`src/rtl/dds_pkg.sv`:
```
// Shared definitions for the output-side indicator logic.
//   state_e : FSM encoding (IDLE/ON/OFF). 2'd3 is illegal and recovers to IDLE.
//   T_*     : blink timing presets in clock cycles.
package dds_pkg;

  typedef enum logic [1:0] {
    ST_IDLE = 2'd0,
    ST_ON   = 2'd1,
    ST_OFF  = 2'd2
  } state_e;

  localparam int unsigned T_TEST  = 300;
  localparam int unsigned T_100MS = 2_400_000;
  localparam int unsigned T_1S    = 24_000_000;

endpackage

```
`src/rtl/event_indicator_blink_timer.sv`:
```
// Blink phase timer.
//   clk, rst  : clock, asynchronous active-high reset
//   clear     : forces the count to 0 on the next edge (has priority over enable)
//   enable    : increments the count on the next edge
//   terminal  : phase length in cycles (>= 1)
//   done      : high while count == terminal-1, i.e. in the last cycle of the phase
module blink_timer
  import dds_pkg::*;
#(
  parameter int unsigned CNT_W = 26
) (
  input  logic             clk,
  input  logic             rst,
  input  logic             clear,
  input  logic             enable,
  input  logic [CNT_W-1:0] terminal,
  output logic             done
);

  logic [CNT_W-1:0] cnt_q;
  logic [CNT_W-1:0] cnt_d;

  always_comb begin
    cnt_d = cnt_q;
    if (clear) begin
      cnt_d = '0;
    end else if (enable) begin
      cnt_d = cnt_q + 1'b1;
    end
  end

  always_ff @(posedge clk or posedge rst) begin
    if (rst) begin
      cnt_q <= '0;
    end else begin
      cnt_q <= cnt_d;
    end
  end

  // The FSM clears the timer on every phase change, so the count never
  // runs past terminal-1 and cannot wrap.
  assign done = (cnt_q == (terminal - 1'b1));

endmodule

```
`src/rtl/event_indicator.sv`:
```
// LED event indicator.
// Turns single-cycle internal event strobes into visible blinks: each accepted
// event gives ON_TIME cycles of LED high followed by OFF_TIME cycles low.
// Events arriving during a blink are queued in a saturating counter and
// replayed back-to-back.
//   Fg_CLK   : system clock
//   RESET    : asynchronous active-high reset
//   IntEVT   : event strobe (each high cycle is one event)
//   ClrOvf   : synchronous clear of Overflow
//   ExtLED   : registered LED drive, high during the ON phase
//   Busy     : high whenever the FSM is not idle
//   Pending  : events accepted but not yet started
//   Overflow : sticky, set when an event is dropped at saturation
module event_indicator
  import dds_pkg::*;
#(
  parameter int unsigned ON_TIME  = T_TEST,
  parameter int unsigned OFF_TIME = T_TEST,
  parameter int unsigned CNT_W    = 26,
  parameter int unsigned PEND_W   = 4
) (
  input  logic              Fg_CLK,
  input  logic              RESET,
  input  logic              IntEVT,
  input  logic              ClrOvf,
  output logic              ExtLED,
  output logic              Busy,
  output logic [PEND_W-1:0] Pending,
  output logic              Overflow
);

  localparam logic [PEND_W-1:0] PEND_MAX = '1;

  state_e            state_q, state_d;
  logic [PEND_W-1:0] pend_q, pend_d;
  logic              ovf_q, ovf_d;
  logic              led_q, led_d;

  logic              blink_start;
  logic              tmr_clear;
  logic              tmr_enable;
  logic              tmr_done;
  logic [CNT_W-1:0]  tmr_terminal;

  // Saturating pending update; a simultaneous accept and start cancel out.
  function automatic logic [PEND_W-1:0] pend_next(input logic [PEND_W-1:0] cur,
                                                  input logic inc,
                                                  input logic dec);
    logic [PEND_W-1:0] nxt;
    nxt = cur;
    if (inc && !dec && (cur != PEND_MAX)) begin
      nxt = cur + 1'b1;
    end else if (!inc && dec) begin
      nxt = cur - 1'b1;
    end
    return nxt;
  endfunction

  assign tmr_terminal = (state_q == ST_ON) ? CNT_W'(ON_TIME) : CNT_W'(OFF_TIME);

  blink_timer #(
    .CNT_W (CNT_W)
  ) u_timer (
    .clk      (Fg_CLK),
    .rst      (RESET),
    .clear    (tmr_clear),
    .enable   (tmr_enable),
    .terminal (tmr_terminal),
    .done     (tmr_done)
  );

  always_comb begin
    state_d     = state_q;
    blink_start = 1'b0;
    tmr_clear   = 1'b0;
    tmr_enable  = 1'b0;
    unique case (state_q)
      ST_IDLE: begin
        tmr_clear = 1'b1;
        if (pend_q != '0) begin
          state_d     = ST_ON;
          blink_start = 1'b1;
        end
      end
      ST_ON: begin
        if (tmr_done) begin
          state_d   = ST_OFF;
          tmr_clear = 1'b1;
        end else begin
          tmr_enable = 1'b1;
        end
      end
      ST_OFF: begin
        if (tmr_done) begin
          tmr_clear = 1'b1;
          // Chain straight into the next blink when work is queued.
          if (pend_q != '0) begin
            state_d     = ST_ON;
            blink_start = 1'b1;
          end else begin
            state_d = ST_IDLE;
          end
        end else begin
          tmr_enable = 1'b1;
        end
      end
      default: begin
        state_d   = ST_IDLE;
        tmr_clear = 1'b1;
      end
    endcase
  end

  always_comb begin
    pend_d = pend_next(pend_q, IntEVT, blink_start);
    ovf_d  = ovf_q;
    // A drop in the same cycle as a clear keeps the flag set.
    if (IntEVT && !blink_start && (pend_q == PEND_MAX)) begin
      ovf_d = 1'b1;
    end else if (ClrOvf) begin
      ovf_d = 1'b0;
    end
    // Decoded from the next state so the LED register lines up with state_q.
    led_d = (state_d == ST_ON);
  end

  always_ff @(posedge Fg_CLK or posedge RESET) begin
    if (RESET) begin
      state_q <= ST_IDLE;
      pend_q  <= '0;
      ovf_q   <= 1'b0;
      led_q   <= 1'b0;
    end else begin
      state_q <= state_d;
      pend_q  <= pend_d;
      ovf_q   <= ovf_d;
      led_q   <= led_d;
    end
  end

  assign ExtLED   = led_q;
  assign Busy     = (state_q != ST_IDLE);
  assign Pending  = pend_q;
  assign Overflow = ovf_q;

endmodule

```
`config.mk`:
```
export PLATFORM = asap7
export DESIGN_NAME = event_indicator
export DESIGN_NICKNAME = d
export VERILOG_FILES = /design/src/rtl/dds_pkg.sv /design/src/rtl/event_indicator_blink_timer.sv /design/src/rtl/event_indicator.sv
export SDC_FILE = /design/constraint.sdc
export NUM_CORES = 1
export LEC_CHECK = 0
export ABC_AREA = 1
export BUFFER_PORTS_ARGS = -buffer_cell BUFx3_ASAP7_75t_R
export CAP_MARGIN = 20
export CORE_ASPECT_RATIO = 2
export CORE_MARGIN = 3
export CORE_UTILIZATION = 60
export CORNER = TC
export CTS_CLUSTER_DIAMETER = 8
export CTS_CLUSTER_SIZE = 24
export DETAILED_ROUTE_END_ITERATION = 6
export GPL_ROUTABILITY_DRIVEN = 0
export PLACE_DENSITY = 0.79
export SETUP_SLACK_MARGIN = 5.0
export SLEW_MARGIN = 20
export SYNTH_ARGS = -nofsm -noshare
export SYNTH_HDL_FRONTEND = slang
export SYNTH_HIERARCHICAL = 1
export SYNTH_MINIMUM_KEEP_SIZE = 0
export SYNTH_SLANG_ARGS = --single-unit
```
`constraint.sdc`:
```
# times in ps, capacitances in fF
create_clock -name Fg_CLK -period 970 [get_ports Fg_CLK]
set_clock_uncertainty 15 [all_clocks]
set_input_delay 97 -clock Fg_CLK [delete_from_list [all_inputs] [get_ports Fg_CLK]]
set_output_delay 97 -clock Fg_CLK [all_outputs]
set_load 1 [all_outputs]
```
# == Word level (Yosys, flattened, before mapping) ==
# Cells that the tools add are included.
# op_classes
n_eq_ne,6
n_reduce_logical,13
muxes,18
n_addsub,3
# ops
operator,count
$mux W26,2
$add A26 B1 Y26 const B,1
$eq A26 B9 Y1 const B,1
$mux W1,9
$mux W4,2
$reduce_bool A2 Y1,4
$mux W2,3
$pmux W2 S3,1
$add A4 B1 Y4 const B,1
$eq A2 B1 Y1 const B,2
$eq A4 B4 Y1 const B,1
$logic_and A1 B1 Y1,4
$ne A4 B4 Y1 const B,1
$reduce_bool A4 Y1,1
$sub A4 B1 Y4 const B,1
$eq A2 B2 Y1 const B,1
$logic_not A1 Y1,2
$logic_not A2 Y1,1
$pmux W1 S2,1
$reduce_or A2 Y1,1
# totals
ff_bits,34
input_bits,4
output_inout_bits,7

# == Depth between registers and ports, before layout ==
# Gate-level depths: netlist (run 1).
# depth
ltp_word,8
ltp_mapped,21
mapped_depth_nobuf,21

# == Modules after synthesis ==
# The synthesis (run 1) kept the hierarchy.
# by_module_without_submodules
mod,seq_area_each_um2,area_each_um2,cells_per_inst,n_inst
blink_timer,9.856,43.040,370,1
event_indicator,2.654,7.888,63,1

# == Worst setup path before layout (run 1) ==
# OpenSTA, ideal clock, no wires.
# synth_path
path_type,reg-to-reg
start,register u_timer.cnt_q[11]
end,register u_timer.cnt_q[25]
path_slack_ps,475.6
arrival_time_ps,456.5
setup_time_ps,22.9
n_path_buf,0
stages_incl_launch_ff,20
period_less_slack_ps,494.4
path_cell_list,DFFASRHQNx1 -> XOR2x2 -> INVx1 -> NOR2x1 -> OAI21x1 -> NOR2x1 -> NAND2x1 -> NOR2x1 -> NAND3x1 -> NOR2x2 -> OR3x1 -> INVx1 -> NOR2x2 -> INVx1 -> AND4x1 -> AND2x2 -> AND2x2 -> AND3x1 -> OAI21x1 -> NOR2x1
# synth_between
elab_chain_len,4
word_cells_on_any_way,9
cone_classes,add/sub: 1; eq/ne: 1; mux: 6; reduce/logical: 1
# synth_lines
item,line_no,rtl
"start, declared",event_indicator_blink_timer.sv:20,logic [CNT_W-1:0] cnt_q;
"start signal, assigned",event_indicator_blink_timer.sv:36,cnt_q <= cnt_d;
$eq A26 B9 Y1 (*),event_indicator_blink_timer.sv:42,assign done = (cnt_q == (terminal - 1'b1));
named net tmr_done,event_indicator.sv:42,logic tmr_done;
$mux W1 (*),"event_indicator.sv:86, event_indicator.sv:94",
$mux W1 (*),-,
named net tmr_clear,event_indicator.sv:40,logic tmr_clear;
$mux W26 or $reduce_bool A2 Y1 (tied branches),-,
# Mark *: on every way through the listed nets, which the timed path passes. The rest lies on a longest branch. The select of a mux whose other input is x is not followed.
# A chain may end at the register's enable or synchronous reset.

# == Worst setup path after layout (run 1) ==
# layout_path
start,register u_timer.cnt_q[16]
end,register u_timer.cnt_q[25]
# The elaborated chain is that of the path after synthesis.

==> results_dict.tcl, run 1 <==
set metrics [dict create \
    holdWs_ps 35.6 \
    dr.pass1.iters 3 \
    cts.clk_slew.worst_paths_ps 20 \
    finalHoldViolCount 0 \
    diodes 0 \
    timing.critical_path.fanout_max 11 \
    slew_headroom 0.290 \
    slowest_delay_ps 86 \
    clkPwrFrac 0.157 \
    nets 558 \
    cellPowerDensity_nw_per_um2 2850 \
    ctsHoldBuffers 0 \
    post_cts.repair.setup_buffers 0 \
    status "finished clean" \
    peakVddDrop_uv 781 \
    synth_area_per_cell_um2 0.118 \
    placedCellCount 641 \
    cts_tree "built" \
    cts_resized 0 \
    critPathTopFamily "simple AND/OR/NAND/NOR gates" \
    layout_common_cells "INVx1, TIELOx1, NOR2x1, NAND2x1, TIEHIx1" \
    synthAdderAreaFrac 0 \
    fin_total_pwr_w 0.000170 \
    num_rows 47 \
    hpwl_um 828 \
    clk_latency_ps 55 \
    ioPinCount 11 \
    worstMarginPinSlew_ps 227 \
    power.leakage_nw 40.6 \
    r2r_start "u_timer/cnt_q[16]" \
    clockRootBuffer "BUFx4" \
    n_fill_cell 514 \
    p_seq_frac 0.262 \
    p_switching_w 0.0000806 \
    internal_power_w 0.0000894 \
    yosysWarnings 33 \
    path_cells "XNOR2x2, INVx1, AOI21x1, AOI21x1, NAND2x1, NOR3x1, NAND2x1, NOR2x2, OR3x1, INVx1, NOR2x2, INVx1, AND4x1, AND2x2, AND2x2, AND3x1, OAI21x1, NOR2x1" \
    dieArea_um2 238 \
    drtIter0Drc 16 \
    crit_path_start "u_timer/cnt_q[16]" \
    final_common_cell "INVx1" \
    r2r-end "u_timer/cnt_q[25]" \
    finalWirelength_um 952 \
    ys_seq_area_frac 0.246 \
    grt_max_degree 27 \
    grt_remaining_overflow 0 \
    clock-sinks 33 \
    die_w_um 12.5 \
    setup_total_negative_slack_ps 0 \
    fin_area_um2 59.7 \
    m2_length_um 266 \
    drive_gt1_frac 0.168 \
    end_kind "flip-flop" \
    io_buffers 10 \
    power_frac_comb 0.582 \
    synth_compound_area_frac 0.162 \
    timing.final.crit_share 0.617 \
    ff2ff_path_depth 18 \
    cp.arrival_ps 620 \
    antenna_left 0 \
    drv_slew 0 \
    synth_comb_area_leader "simple AND/OR/NAND/NOR gates" \
    max_cap_viol_count 0 \
    worst-r2r-setup-slack_ps 372 \
    crit_required_ps 992 \
    syn-cell-area_um2 50.9 \
    cts-buffers-inserted 5 \
    ys_seq_elements 33 \
    initial_core_util 0.619 \
    die_h_um 19.0 \
    max_freq_mhz 1670 \
    grt_usage 0.0499 \
    h-tree-depth 2 \
    vias 3587 \
    area_growth_syn_to_layout_pct 17.2 \
    cpMaxStageDelayCell "DFFASRHQNx1" \
    path_depth 18 \
    placed_area_um2 58.9 \
    grt_first_pass_wirelength_um 1550 \
    rsz0062_at_grt "false" \
    drc 0 \
    synthXorXnorAreaFrac 0.105 \
    fin_crit_ps 598 \
    crit_buf_inv 3 \
    yosys.area_share.simple 0.415 \
    wl_per_cell_um 1.47 \
    grt_pass1_vias 3541 \
    dr_wl_m4_um 50 \
    netlist_instances 433 \
    drt-vias-per-instance 5.54 \
    cp_common_cell "INVx1" \
    core_um2 82.2 \
    endpoint "u_timer/cnt_q[25]" \
    final_cells 648 \
    yosysUniqueCellTypes 34 \
    top_layer "M5" \
    max-clock-path-buffers 2 \
    path_class "flip-flop to flip-flop" \
    setup_viol 0 \
    switching_share 0.474 \
    m3WireLength_um 610 \
    worstSetupStartpointType "flip-flop" \
    min_path_type "primary input to async pin" \
]
## state kept, by name (all words and copies together) (netlist names)
name / cells
ExtLED: 1
Overflow: 1
Pending: 4
state_q: 1
u_timer/cnt_q: 26
## metal layers
metal  vias to the layer above  GRT usage
M1                        1503          -
M2                        1942     0.0729
M3                         119      0.135
M4                          23     0.0128
M5                           0     0.0131
M6                           0          0
M7                           -          0
## per-stage QoR
step,setup WS [ps],utilization
2_1_floorplan,476,-
3_3_place_gp,385,0.717
3_5_place_dp,373,0.717
4_1_cts,375,0.726
5_1_grt,351,0.726
6_report,372,0.726
## synthesized netlist by cell type (all sizes together)
cell type | n | area, um2
AND2 | 15 | 1.31
AND3 | 29 | 2.54
AND4 | 6 | 0.627
AND5 | 1 | 0.117
AO21 | 16 | 1.40
AO22 | 1 | 0.131
AOI21 | 23 | 2.68
BUF | 3 | 0.292
DFFASRHQN | 33 | 12.5
INV | 73 | 3.28
NAND2 | 59 | 5.34
NAND3 | 13 | 2.22
NOR2 | 68 | 6.42
NOR3 | 9 | 1.44
OA21 | 11 | 1.12
OA211 | 1 | 0.117
OAI21 | 24 | 2.80
OR2 | 1 | 0.0875
OR3 | 7 | 0.612
OR4 | 4 | 0.423
TIEHI | 2 | 0.0875
TIELO | 1 | 0.0437
XNOR2 | 12 | 1.94
XOR2 | 21 | 3.40
## worst min path at each step
stage,cells after the start,slack (ps),to
final,2,36,ExtLED
after global routing,2,37,ExtLED
after CTS,2,36,ExtLED
after detailed placement,1,50,u_timer/cnt_q[3]
after global placement,1,50,u_timer/cnt_q[3]
after floorplan,1,45,u_timer/cnt_q[3]
## worst register-to-register path: stages, from the launching register on
cell and delay (ps):
DFFASRHQNx1 86, XNOR2x2 39, INVx1 12, AOI21x1 16
AOI21x1 13, NAND2x1 14, NOR3x1 18, NAND2x1 19
NOR2x2 19, OR3x1 70, INVx1 47, NOR2x2 26
INVx1 40, AND4x1 42, AND2x2 25, AND2x2 25
AND3x1 31, OAI21x1 13, NOR2x1 15
## cell type report
type	instances	area, um2	area share
flip-flops and latches	33	12.5	0.210
inverters	73	3.28	0.0550
multi-input cells	321	34.7	0.582
clock buffers	7	0.758	0.0127
tie cells	110	4.81	0.0806
well taps	94	2.74	0.0459
repair buffers	10	0.875	0.0147
## power by group through the flow
stage	Sequential (W)	Combinational, W	Clock [W]
final	0.0000445	0.0000989	0.0000266
after global placement	0.0000451	0.0000967	0
after floorplan	0.0000436	0.0000856	0
after global routing	0.0000449	0.000103	0.0000280
after CTS	0.0000444	0.0000980	0.0000268
after detailed placement	0.0000452	0.0000975	0
## cell families (layout without fill, tap and decap cells)
| group | after synthesis | after routing |
|---|---|---|
| xor+xnor | 33 | 33 |
| flops | 33 | 33 |
| buf+inv | 76 | 90 |
| compound gates | 76 | 76 |
| simple gates | 212 | 212 |
| other cells | 3 | 110 |
No activity file was read; power rests on OpenSTA's default activity.
==> inputs of run 2 (changes only) <==
==> constraint.sdc (replaced) <==
# times in ps, capacitances in fF
create_clock -name Fg_CLK -period 588 [get_ports Fg_CLK]
set_clock_uncertainty 15 [all_clocks]
set_input_delay 58.8 -clock Fg_CLK [delete_from_list [all_inputs] [get_ports Fg_CLK]]
set_output_delay 58.8 -clock Fg_CLK [all_outputs]
set_load 1 [all_outputs]
==> results_dict.tcl, run 2 (synthesis gave the netlist of run 1 again) <==
set metrics [dict create \
    wl_per_cell_um 1.47 \
    worstSetupStartpointType "flip-flop" \
    peakVddDrop_uv 1030 \
    hp-start "ClrOvf" \
    setup_total_negative_slack_ps 0 \
    drc 0 \
    m2_length_um 255 \
    cts_tree "built" \
    final_core_util 0.727 \
    cellPowerDensity_nw_per_um2 4720 \
    m3WireLength_um 625 \
    drive_gt1_frac 0.169 \
    slew_headroom 0.300 \
    grt_remaining_overflow 0 \
    timing.final.crit_share 0.905 \
    final_common_cell "INVx1" \
    status "finished clean" \
    timing.critical_path.fanout_max 10 \
    end_kind "flip-flop" \
    area_growth_syn_to_layout_pct 17.4 \
    slowest_delay_ps 75 \
    dr.pass1.iters 4 \
    core_um2 82.2 \
    placed_area_um2 59.0 \
    layout_common_cells "INVx1, TIELOx1, NOR2x1, NAND2x1, TIEHIx1" \
    n_fill_cell 486 \
    cts-buffers-inserted 5 \
    max_freq_mhz 1880 \
    pre_cts_ws_ps 56.3 \
    grt_usage 0.0513 \
    h-tree-depth 2 \
    grt_first_pass_wirelength_um 1580 \
    cp_common_cell "NOR2x1" \
    drtIter0Drc 38 \
    cp.arrival_ps 554 \
    power.leakage_nw 40.7 \
    max_cap_viol_count 0 \
    worstMarginPinSlew_ps 224 \
    num_rows 47 \
    crit_buf_inv 2 \
    finalHoldViolCount 0 \
    grt_pass1_vias 3523 \
    setup_viol 0 \
    fin_crit_ps 532 \
    path_class "flip-flop to flip-flop" \
    finalWirelength_um 955 \
    die_h_um 19.0 \
    io_buffers 10 \
    clock-sinks 33 \
    nets 560 \
    path_cells "XOR2x2, NOR2x1, NOR2x1, AOI21x1, OAI21x1, NOR2x1, NAND2x1, NOR2x1, NAND3x1, NOR2x2, OR3x1, BUFx3, NOR2x2, INVx1, AND4x1, AND2x2, AND2x2, AND3x1, OAI21x1, NOR2x1" \
    largest_reg_flops 26 \
    drt-vias-per-instance 5.51 \
    max-clock-path-buffers 2 \
    critPathTopFamily "simple AND/OR/NAND/NOR gates" \
    min_path_type "primary input to flip-flop" \
    fin_area_um2 59.8 \
    cpMaxStageDelayCell "DFFASRHQNx1" \
    die_w_um 12.5 \
    ioPinCount 11 \
    rsz0062_at_grt "false" \
    vias 3579 \
    hpwl_um 835 \
    crit_required_ps 610 \
    drv_slew 0 \
    grt_max_degree 27 \
    postLayoutSetupSlackWorst_ps 55.7 \
    largest-register "u_timer/cnt_q" \
    antenna_left 0 \
    r2r_start "u_timer/cnt_q[1]" \
    cts.clk_slew.worst_paths_ps 20 \
    clk_latency_ps 54 \
    post_cts.repair.setup_buffers 0 \
    diodes 0 \
    dieArea_um2 238 \
    dr_wl_m4_um 51 \
    initial_core_util 0.619 \
    crit_path_start "u_timer/cnt_q[1]" \
    clockRootBuffer "BUFx4" \
]
-- run 2: final timing paths --
kind	endpoint	slack (ps)	cells after the start
worst max-delay path	u_timer/cnt_q[25]	56	20
worst min-delay path	Overflow	13	3
worst max register to register	u_timer/cnt_q[25]	56	20
worst min register to register	u_timer/cnt_q[3]	47	1
max in group asynchronous	u_timer/cnt_q[5]	458	3
min in group asynchronous	Pending[0]	16	3
-- run 2: report_power, final --
part	total, W	switching, W	internal [W]
sequential	0.0000734	0.0000155	0.0000579
clock	0.0000436	0.0000211	0.0000225
combinational	0.000166	0.0000970	0.0000685
-- run 2: area by class of cell --
type                    instances  area (um2)  share of cell area
clock buffers                   6       0.714              0.0119
inverters                      73        3.28              0.0549
multi-input cells             321        34.7               0.580
flip-flops and latches         33        12.5               0.209
well taps                      94        2.74              0.0458
tie cells                     110        4.81              0.0804
repair buffers                 12        1.04              0.0173
-- run 2: metrics by stage --
step	hold WS, ps	instances	total power (W)
2_1_floorplan	37.4	540	0.000213
3_3_place_gp	46.6	642	0.000237
3_5_place_dp	47.4	642	0.000238
4_1_cts	11.2	649	0.000282
5_1_grt	10.5	649	0.000294
6_report	13.2	649	0.000283
-- run 2: timing repair --
item                                   4_1_cts  5_1_grt
hold buffers                                 1        0
endpoints found under the hold margin        7        0
gates resized for setup                      0        0
-- run 2: worst min-delay path, stage by stage --
cell and delay [ps]:
BUFx3 12, INVx1 6, AO22x1 20
-- run 2: metal layers --
layer,GRT usage,share of wire
M4,0.0140,0.053
M6,0,0
M3,0.138,0.65
M5,0.0139,0.024
M7,0,0
M2,0.0749,0.27
